`config.mk`:
```
export PLATFORM = asap7
export DESIGN_NAME = max_unpool_stream
export DESIGN_NICKNAME = d
export VERILOG_FILES = /design/src/rtl/max_unpool_stream.sv
export SDC_FILE = /design/constraint.sdc
export NUM_CORES = 1
export LEC_CHECK = 0
export ABC_AREA = 1
export BUFFER_PORTS_ARGS = -buffer_cell BUFx2_ASAP7_75t_R
export CAP_MARGIN = 40
export CORE_ASPECT_RATIO = 0.75
export CORE_MARGIN = 2
export CORE_UTILIZATION = 54
export CORNER = BC
export DETAILED_ROUTE_END_ITERATION = 12
export GPL_ROUTABILITY_DRIVEN = 1
export MAX_ROUTING_LAYER = M5
export PLACE_DENSITY = 0.81
export SLEW_MARGIN = 10
export SYNTH_ARGS = -nofsm -noshare
export SYNTH_HDL_FRONTEND = slang
export SYNTH_SLANG_ARGS = --single-unit
```
`constraint.sdc`:
```
# times in ps, capacitances in fF
create_clock -name clk -period 240 [get_ports clk]
set_input_delay 48 -clock clk [delete_from_list [all_inputs] [get_ports clk]]
set_output_delay 48 -clock clk [all_outputs]
set_load 0.5 [all_outputs]
```
`src/rtl/max_unpool_stream.sv`:
```
// max_unpool_stream: re-expands one pooled winner (value + original slot)
// into a frame of 2^N words, with the value at its slot and FILL elsewhere.
// Valid/ready on both sides; a new word can be taken on the last beat of
// the current frame so consecutive frames run without a bubble.
module max_unpool_stream #(
  parameter int            W    = 16,
  parameter int            N    = 4,
  parameter logic [W-1:0]  FILL = '0
) (
  input  logic         clk,
  input  logic         rst_n,
  input  logic         in_valid,
  output logic         in_ready,
  input  logic [W-1:0] in_value,
  input  logic [N-1:0] in_index,
  output logic         out_valid,
  input  logic         out_ready,
  output logic [W-1:0] out_data,
  output logic [N-1:0] out_pos,
  output logic         out_last,
  output logic         busy
);

  localparam logic [N-1:0] POS_LAST = {N{1'b1}};

  typedef enum logic {
    IDLE = 1'b0,
    EMIT = 1'b1
  } state_t;

  state_t       state;
  logic [N-1:0] pos;
  logic [N-1:0] index_r;
  logic [W-1:0] value_r;

  logic         emit;
  logic         at_last;
  logic         in_hs;
  logic         out_hs;

  // Word for the current slot: the captured winner at its slot, FILL elsewhere
  // and whenever no frame is being emitted.
  function automatic logic [W-1:0] slot_word(input logic         active,
                                             input logic [N-1:0] slot,
                                             input logic [N-1:0] idx,
                                             input logic [W-1:0] val);
    return (active && (slot == idx)) ? val : FILL;
  endfunction

  // Output decode from state; everything is forced quiet while rst_n is low
  // so nothing downstream sees a half-aborted frame. in_ready passes out_ready
  // through on the last beat to allow back-to-back frames.
  always_comb begin
    emit      = rst_n && (state == EMIT);
    at_last   = (pos == POS_LAST);
    out_valid = emit;
    out_last  = emit && at_last;
    out_pos   = emit ? pos : '0;
    out_data  = slot_word(emit, pos, index_r, value_r);
    busy      = emit;
    in_ready  = rst_n && ((state == IDLE) || (at_last && out_ready));
    in_hs     = in_valid && in_ready;
    out_hs    = emit && out_ready;
  end

  // Frame FSM: capture on input handshake (restarting at slot 0), advance the
  // slot on each accepted beat, return to IDLE after the last beat.
  always_ff @(posedge clk) begin
    if (!rst_n) begin
      state   <= IDLE;
      pos     <= '0;
      value_r <= '0;
      index_r <= '0;
    end else if (in_hs) begin
      value_r <= in_value;
      index_r <= in_index;
      pos     <= '0;
      state   <= EMIT;
    end else if (out_hs) begin
      if (at_last) begin
        state <= IDLE;
        pos   <= '0;
      end else begin
        pos <= pos + 1'b1;
      end
    end
  end

endmodule

```
# == Yosys cells after proc, flatten, opt, wreduce, memory -nomap -nowiden ==
# Cells that the tools add are included.
# totals
regBits,25
input_bits,24
out_inout_bits,24
elab_cells,27
# classes
add_sub_neg,1
n_eq_ne,2
muxes,6
bitwise,2
reduce_logical,12
# ops
op,n
16-bit two-way mux,1
4-bit two-way mux,2
1-bit logical AND,7
4-bit by 1-bit adder with 4-bit output (second input constant),1
4-bit equality test,1
4-bit equality test (second input constant),1
2-bit nonzero test,2
1-bit two-way mux,3
1-bit NOT,2
2-bit AND reduction,1
2-bit OR reduction,1
1-bit logical OR,1

# == Longest topological paths before layout ==
# Gate-level depths: netlist of the first run.
# logic_depth
ltp_word,7
mapped_depth,7
ltp_nobuf,7

# == Least setup slack after synthesis of the first run ==
# OpenSTA, ideal clock, no wires.
# synth_path
path_kind,reg2out
startpoint,register pos[0]
endpoint,output out_data[10]
t_arrival_ps,153.4
required_ps,192.0
path_slack_ps,38.6
stages_incl_launch_ff,6
n_path_buf,2
cell_sequence,DFFHQNx1 -> XOR2x2 -> OR4x1 -> BUFx3 -> BUFx6f -> NOR3x2
# synth_between
elab_chain_cells,3
# synth_rtl
element,line_no,rtl
from (decl),32,logic [N-1:0] pos;
from (signal assigned),84,pos <= pos + 1'b1;
4-bit equality test,47,return (active && (slot == idx)) ? val : FILL;
1-bit logical AND,47,
16-bit two-way mux,47,
to (decl),18,"output logic [W-1:0] out_data,"
# Every way passes these cells.

# == Worst setup path in the final report of the first run ==
# layout_path
startpoint,register pos[0]
endpoint,output out_data[1]
# Same word-level chain as after synthesis.

==> results.md, run 1 <==
* Vias at 1520
* First-pass GRT wire length at 742 µm
* Fin nets at 252
* Unrepaired setup endpoints after global routing: yes
* Status: finished, violations left
* Worst slack, placed at 18.2 ps
* GR Layer Usage M2 at 10.3%
* DRT Pass-1 Iters at 4
* Reg clk slew, reported paths at 35 ps
* #FFs+latches synth at 25
* Io pins at 48
* HPWL Detailed at 368 µm
* Netlist cell types at 25
* Row cnt at 21
* Clk root buf: BUFx2
* Number of remaining DRC errors at 0
* Tmin final at 240 ps
* Core ar. at 44.7 µm²
* CP arrival at 192 ps
* Min-Delay Endpoint: value_r[0]
* Yosys warning total at 1
* Static Leakage at 18.3 nW
* Initial core utilization at 57.1%
* Final Hold Fails at 0
* # port buffers at 47
* Worst skew pair latency at 39 ps
* Number of max-cap violations at 0
* Slew Limit Fails at 0
* Final GP Congestion at 0.594
* Total track usage at 6.39%
* Crit. Startpoint: pos[0]
* Post-synthesis cell count at 176
* Sequential element share of the synthesized area at 28.6%
* Cells on Worst Hold Path at 3
* Clock Path Buffers at 2
* Commonest non-fill, non-tap cell in the layout: BUFx2
* Failing checks: negative setup slack
* GR peak layer: M2
* Post-Synthesis Cell Area at 25.5 µm²
* Max-slew headroom at 77.4%
* Ys flop type: DFFHQNx1
* Post-synthesis area per instance at 0.145 µm²
* Vias in the first global route at 1566
* Final WS setup at -0.0443 ps
* Initial drt markers at 44
* Startpoint types: flip-flop
* Reg-to-reg critical path endpoint: value_r[6]
* Slowest CP cell: DFFHQNx1
* CTS tree: built
* CP Capture Type: primary output
* Pwr per Cell Area at 12800 nW/µm²
* Final setup violation count at 1
* Area Growth Syn to Fin at 20.7%
* M3 Use GR at 8.47%
* Ant. Diodes at 0
* Fraction of layout cells with a size suffix above 1 at 45.8%
* Hold bufs inserted after CTS at 0
* Achievable Freq at 4.17 GHz
* DRT antenna net count at 0
* R2R Setup Slk at 42 ps
* Width of the die at 11.9 µm
* Critical Path RT at 192 ps
* Final Skew at 4.38 ps
* VDD IR max at 0.00634 V
* Period utilisation layout at 100%
* Inserted Clock Buffers at 3
* Critical Path, Cell by Cell: XOR2x2, OR4x1, BUFx5, NOR3x1, BUFx2
* Tightest Pin Transition at 72.3 ps
* Cell family with most CP delay: flip-flops
* CP max FO at 8
* Routing usage on M4 at 2.76%
* Die ar. at 119 µm²
* H-tree depth at 1
* Drt wl/cell at 1.72 µm
* Clk sink count at 25
* Die Ht at 9.95 µm
* Post-Layout Cell Count at 269
* Syn nets at 200
* Reg2reg path depth at 8
* RR Startpoint: pos[0]
* Ys async rst share at 0%
* Placed Cells incl. Taps at 261
* Drt total wl at 462 µm
* Setup CP Type: flip-flop to primary output
* Largest net degree at the start of global routing at 22
* Worst Hold Class: input port to flip-flop
* Vias per cell at 5.65
* CP bufs+invs at 2
* Most frequent cells in the layout: 42 x BUFx2, 26 x INVx1, 26 x NAND2x1
* GRT overflow at 0
* Worst hold path startpoint: in_value[0]
* Crit-path max cell delay at 47 ps
worst reg2reg max path, stage delays in order, from the launching register on:
cell	delay (ps)
DFFHQNx1	47
BUFx3	19
NOR2x2	15
NAND2x2	15
OAI21x1	12
AOI21x1	22
BUFx6f	25
NAND2x1	25
NAND2x2	12
kinds of logic after synthesis:
family	Yosys count	synth area share, %
buffers and inverters	41	11.0
and+or+nand+nor	97	54.1
DFF	25	28.6
xor gates and xnor gates	4	2.51
AOI/OAI and AO/OA	9	3.77
cells in the mapped netlist, types with 2 or more instances:
cell type	count	share of area, %
INVx1	27	4.6
NAND2x1	26	8.9
DFFHQNx1	25	29
NAND3x1	21	13
NAND2x2	19	11
NOR3x2	10	11
NOR3x1	7	4.4
AND3x1	5	1.7
NOR2x1	5	1.7
XOR2x2	4	2.5
AOI21x1	3	1.4
BUFx2	3	0.86
BUFx3	3	1.0
BUFx6f	3	1.7
AO21x1	2	0.69
NOR2x2	2	1.1
OA21x2	2	0.80
OAI21x1	2	0.91
power breakdown:
group	internal, mW	total (mW)	switching [mW]	leakage, nW
logic	0.0338	0.0924	0.0587	13.7
clock network	0.0728	0.126	0.0528	0.587
registers	0.167	0.176	0.00902	4.07
total	0.273	0.394	0.120	18.3
metrics by stage:
step / TNS [ps] / total power, mW / utilization, % / hold WS (ps) / cell area, µm²
global placement: 0 / 0.270 / 66.1 / 49.9 / 29.6
finish: -0.0443 / 0.394 / 68.9 / 22.1 / 30.8
CTS: 0 / 0.395 / 68.8 / 21.9 / 30.7
detailed placement: 0 / 0.270 / 66.1 / 50.6 / 29.6
floorplan: 0 / 0.256 / - / 47.9 / 25.5
global route: -86.2 / 0.402 / 68.9 / 21.0 / 30.8
flip-flops by register name, indices dropped and copies added, names as in the netlist:
register	flops
pos	4
value_r	16
state	1
index_r	4
layer usage:
metal	vias up	wire length (µm)
M6	0	0
M5	0	38
M4	28	56
M2	790	174
M1	632	-
M7	-	0
M3	70	192
layout make-up:
| class | count | area [µm²] |
|---|---|---|
| clock buffers | 4 | 0.656 |
| fillers | 231 | 13.9 |
| inverters | 29 | 1.36 |
| multi-input cells | 110 | 15.4 |
| flip-flops and latches | 25 | 7.29 |
| well taps | 42 | 1.22 |
| repair buffers | 59 | 4.86 |
what timing repair did:
| item | 4_1_cts | 5_1_grt |
|---|---|---|
| setup buffers | 3 | 0 |
| endpoints found under the setup margin | 16 | 16 |
| pin swaps | 2 | 1 |
| gates resized for setup | 8 | 5 |
| cloned | 1 | 0 |
how the worst max path moves through the flow:
| stage | to | slack, ps | cells past startpoint |
|---|---|---|---|
| floorplan | out_data[10] | 39 | 5 |
| global placement | out_data[13] | 20 | 8 |
| detailed placement | out_data[10] | 18 | 8 |
| CTS | out_data[11] | 0.009 | 5 |
| global route | out_data[1] | -7 | 5 |
| finish | out_data[1] | -0.04 | 5 |
(Power assumes the default switching activity.)
==> run 2, diff against run 1 <==
REMOVE_ABC_BUFFERS = 1   (was not set)
==> run 2 against run 1 <==
Effect of this change: highest routed layer unchanged; die area is the same; wire length grew 1.7%; core utilization increased by 2.3 points; the flow now finishes without violations; first-iteration DRC count fell by 73%; sequential share of layout area decreased by 0.67 points; register-to-register slack worse by 2 ps; critical endpoint is now out_data[14]; combinational power increased by 9%.
==> results.md, run 2 (synthesis results as in run 1) <==
* Vias at 1520
* Vias in the first global route at 1495
* Final setup violation count at 0
* Initial core utilization at 57.1%
* Final WS setup at 1.78 ps
* Largest register by flop count: value_r
* Area Growth Syn to Fin at 24.7%
* Achievable Freq at 4.20 GHz
* Final GP Congestion at 0.567
* Slowest CP cell: DFFHQNx2
* Ant. Diodes at 0
* Max-slew headroom at 77.8%
* Drt wl/cell at 1.72 µm
* Slew Limit Fails at 0
* Total track usage at 6.22%
* Vias per cell at 5.57
* Io pins at 48
* Clock Path Buffers at 2
* Period utilisation layout at 99.3%
* Die Ht at 9.95 µm
* GRT overflow at 0
* Tmin final at 238 ps
* H-tree depth at 1
* HPWL Detailed at 353 µm
* Setup CP Type: flip-flop to primary output
* Worst Hold Class: input port to flip-flop
* Clk root buf: BUFx2
* Unrepaired setup endpoints after global routing: yes
* # port buffers at 47
* Reg clk slew, reported paths at 29 ps
* Tightest Pin Transition at 71.0 ps
* Fraction of layout cells with a size suffix above 1 at 49.8%
* Most frequent cells in the layout: 35 x BUFx2, 28 x BUFx3, 27 x INVx1
* Initial drt markers at 12
* Crit-path max cell delay at 47 ps
* Biggest regs: value_r x16, index_r x4, pos x4
* Number of remaining DRC errors at 0
* Reg2reg path depth at 9
* Die ar. at 119 µm²
* Row cnt at 21
* Fin nets at 256
* Commonest non-fill, non-tap cell in the layout: BUFx2
* Core ar. at 44.7 µm²
* Static Leakage at 19.0 nW
* Startpoint types: flip-flop
* DRT antenna net count at 0
* Final Skew at 2.61 ps
* Setup TNS at 0 ps
* Cells on Worst Hold Path at 3
* Cell family with most CP delay: flip-flops
* CP bufs+invs at 2
* CTS tree: built
* Drt total wl at 470 µm
* Status: complete, no violations
* Minimum hold slack at 25.0 ps
* First-pass GRT wire length at 724 µm
* CP Capture Type: primary output
* Inserted Clock Buffers at 3
* Critical Path, Cell by Cell: XOR2x2, OR4x1, BUFx10, NOR3x2, BUFx3
* Worst skew pair latency at 36 ps
* Critical Path RT at 192 ps
* Max reg flops at 16
* Width of the die at 11.9 µm
* Clk sink count at 25
* DRT Pass-1 Iters at 2
* Number of max-cap violations at 0
* CP max FO at 8
* VDD IR max at 0.00483 V
* Pwr per Cell Area at 10900 nW/µm²
* CP arrival at 190 ps
* Largest net degree at the start of global routing at 24
* Worst slack, placed at 12.1 ps
* Final Hold Fails at 0
* Critical Path Stages at 5
## run 2: changes by cell type in the layout (fill, tap and decap cells not counted), moves of 2 or more
cell / change
BUFx10: +2
BUFx2: -7
BUFx3: +12
BUFx6f: -2
DFFHQNx1: -2
DFFHQNx2: +2
NOR3x1: -6
NOR3x2: +6
## run 2: worst reg2reg max path: stages, from the launching register on
cell and delay (ps):
DFFHQNx2 52, INVx3 8, BUFx3 13, BUFx3 15, NAND2x1 10, OAI21x1 11, AOI21x1 11, BUFx3 36
NAND2x1 24, NAND2x2 12
## run 2: path summary, 6_finish.rpt
kind / from / end / slack (ps)
max: pos[0] / out_data[14] / 2
min: in_index[2] / index_r[2] / 25
max reg2reg: pos[3] / value_r[14] / 40
min reg2reg: index_r[2] / index_r[2] / 52
## run 2: what timing repair did
action / in CTS / in global routing
pin swaps: 1 / 7
cloned: 1 / 1
setup buffers: 4 / 4
gates resized for setup: 9 / 24
hold buffers: 0 / 0
setup endpoints to repair: 16 / 16
## run 2: stage by stage
step	instances	cell area, µm²	power (mW)	util (%)
4_1_cts	268	30.3	0.340	67.8
5_1_grt	273	31.8	0.357	71.2
6_report	273	31.8	0.346	71.2
3_3_place_gp	259	29.3	0.268	65.6
3_5_place_dp	259	29.3	0.269	65.6
2_1_floorplan	164	24.0	0.240	-
## run 2: layout make-up
type                       instances  area [µm²]
multi-input combinational        110        16.2
fill                             227        12.9
sequential                        25        7.32
timing repair buffer              63        5.44
inverter                          29        1.34
tap                               42        1.22
clock buffer                       4       0.292
## run 2: layer usage
layer  global-route usage (%)  wire, µm  vias up
M5                       2.12        28        0
M4                       3.07        56       20
M3                       7.64       200       69
M2                       10.9       185      796
M1                          -         -      635
M6                          -         0        0
M7                          -         0        -
## run 2: where the power goes
part,internal [mW],switching [mW]
Sequential,0.167,0.00992
Clock,0.0224,0.0458
Combinational,0.0376,0.0634
==> run 3, diff against run 2 <==
ABC_AREA = not set   (was 1)
CORE_UTILIZATION = 51   (was 54)
PLACE_DENSITY = 0.8   (was 0.81)
==> run 3 against run 2 <==
Effect of this change: the flow now finishes with violations (negative setup slack); first-iteration DRC count rose to 5.6 times the previous value; design area is 26% lower; count of clock-buffer cells in the layout unchanged; die area fell by 14%; wire length decreased by 8.7%; global-route usage increased by 0.44 points; non-clock buffer count decreased by 9; sequential share of layout area is 8.0 points higher; critical path depth is 1 higher.
==> results.md, run 3 <==
* Fin nets at 228
* CP Capture Type: primary output
* Setup CP Type: flip-flop to primary output
* Drt wl/cell at 1.79 µm
* CP arrival at 200 ps
* Width of the die at 11.0 µm
* Max reg flops at 16
* Status: finished, violations left
* Worst slack, placed at 21.6 ps
* Top cells by area, synth: DFFHQNx1 39%, OA211x2 12%, AO21x1 11%
* First-pass GRT wire length at 687 µm
* Top-count cell post-synth: INVx1
* Post-synthesis area per instance at 0.120 µm²
* Largest register by flop count: value_r
* Biggest regs: value_r x16, index_r x4, pos x4
* Clk root buf: BUFx2
* Startpoint types: flip-flop
* Hold bufs inserted after CTS at 0
* Final Skew at 3.47 ps
* Tightest Pin Transition at 97.7 ps
* Tmin final at 248 ps
* Die Ht at 9.27 µm
* Compound-cell area share of the yosys netlist at 23.6%
* Clock Path Buffers at 2
* GRT overflow at 0
* Reg clk slew, reported paths at 31 ps
* Top post-synthesis cells by count: 30 x INVx1, 25 x DFFHQNx1, 23 x AO21x1, 20 x OA211x2, 17 x NOR2x1
* DRT Pass-1 Iters at 3
* Fraction of layout cells with a size suffix above 1 at 46.3%
* Synth area leader: DFFHQNx1
* Die ar. at 102 µm²
* VDD IR max at 0.00392 V
* Sequential element share of the synthesized area at 38.6%
* Number of remaining DRC errors at 0
* Period utilisation layout at 103%
* #FFs+latches synth at 25
* Final WS setup at -7.79 ps
* Static Leakage at 14.6 nW
* CP max FO at 8
* Final Hold Fails at 0
* Critical Path RT at 192 ps
* Post-synthesis cell count at 157
* CTS tree: built
* Vias in the first global route at 1448
* Worst Hold Class: input port to flip-flop
* Total Power at 0.307 mW
* Drt total wl at 429 µm
* Most frequent cells in the layout: 38 x BUFx2, 30 x INVx1, 24 x DFFHQNx1
* Area share of fa/ha/maj cells after synthesis at 0%
* Commonest non-fill, non-tap cell in the layout: BUFx2
* Ys async rst share at 0%
* Max-slew headroom at 69.5%
* Post-Synthesis Cell Area at 18.9 µm²
* Slew Limit Fails at 0
* Vias at 1521
* Placed Cells incl. Taps at 233
* Pwr per Cell Area at 13100 nW/µm²
* XOR/XNOR share of the synthesized area at 5.10%
* Initial drt markers at 67
* Simple-gate share of the synthesized area at 19.5%
* Ant. Diodes at 0
* Largest net degree at the start of global routing at 33
* # port buffers at 47
* Ys flop type: DFFHQNx1
* Total track usage at 6.67%
* Clk sink count at 25
* H-tree depth at 1
* Final setup violation count at 16
* Io pins at 48
* Post-Layout Cell Count at 239
* Vias per cell at 6.36
* Yosys top cell area share at 38.6%
* Netlist cell types at 22
* Yosys warning total at 1
* DRT antenna net count at 0
* Unrepaired setup endpoints after global routing: yes
* Inserted Clock Buffers at 3
* Initial core utilization at 55.8%
* Fillers at 205
* Largest family of logic cells by synthesized area: compound AO/OA/AOI/OAI gates
* Core ar. at 33.9 µm²
* Area Growth Syn to Fin at 24.6%
* Final GP Congestion at 0.588
* Number of max-cap violations at 0
* Achievable Freq at 4.04 GHz
* Row cnt at 18
* Worst skew pair latency at 37 ps
* HPWL Detailed at 334 µm
* Failing checks: negative setup slack
[run 3: cell types whose count changed after synthesis, sizes merged, moves of 2 or more]
cell | before | now
NAND2 | 45 | 3
AO21 | 2 | 23
NAND3 | 21 | 0
OA211 | 0 | 20
NOR3 | 17 | 0
NOR2 | 7 | 17
AND3 | 5 | 8
AND4 | 0 | 3
OR3 | 0 | 3
XNOR2 | 0 | 3
AND2 | 1 | 3
AOI21 | 3 | 1
OA21 | 2 | 0
OAI21 | 2 | 0
[run 3: per-stage QoR]
| step | util [%] | instance area [µm²] | setup TNS, ps | hold WS [ps] |
|---|---|---|---|---|
| 2_1_floorplan | - | 17.7 | 0 | 47.5 |
| 3_3_place_gp | 66.8 | 22.6 | 0 | 54.0 |
| 3_5_place_dp | 66.8 | 22.6 | 0 | 54.5 |
| 4_1_cts | 69.3 | 23.5 | -104 | 24.2 |
| 5_1_grt | 69.5 | 23.5 | -189 | 24.6 |
| 6_report | 69.5 | 23.5 | -103 | 24.7 |
[run 3: critical path: stages, from the launching register on]
cell and delay (ps):
DFFHQNx1 46, XOR2x2 21, AO21x1 15, OR5x1 36, BUFx6f 21, NOR2x1 9
BUFx2 14
[run 3: report_power, final]
group / switching, mW / internal, mW / leakage, nW
Clock: 0.0470 / 0.0224 / 0.174
Combinational: 0.0265 / 0.0338 / 10.4
Sequential: 0.00872 / 0.169 / 4.08
[run 3: cell families (layout without fill, tap and decap cells)]
logic type             after synthesis  in the layout
AND/OR/NAND/NOR                     40             40
buffers and inverters               42             88
XOR/XNOR                             6              6
flip-flops                          25             25
AO/OA/AOI/OAI                       44             44
[run 3: path summary, 6_finish.rpt]
kind                    from            to  slack (ps)  depth (start not counted)
setup / recovery  index_r[2]  out_data[13]          -8                          6
hold / removal      in_valid         state          25                          3
setup reg to reg      pos[2]   value_r[15]          28                          5
hold reg to reg   value_r[7]    value_r[7]          56                          2
[run 3: metal layers]
metal	share of wire (%)	track usage, %	wire length (µm)	vias to the layer above
M1	-	-	-	608
M2	39	11.3	168	777
M3	42	8.60	180	108
M4	11	2.49	47	28
M5	7.5	2.92	32	0
M6	0	-	0	0
M7	0	-	0	-
[run 3: final cells by class]
cell class	instances	area, µm²	share of cell area [%]
multi-input combinational	90	9.23	39.2
sequential	25	7.30	31.0
timing repair buffer	54	4.34	18.5
inverter	30	1.31	5.58
tap	36	1.05	4.46
clock buffer	4	0.292	1.24
[run 3: repair_timing]
item	4_1_cts	5_1_grt
setup buffers	1	0
pin swaps	2	0
setup endpoints to repair	16	16
gates resized for setup	20	1
gates cloned	1	0
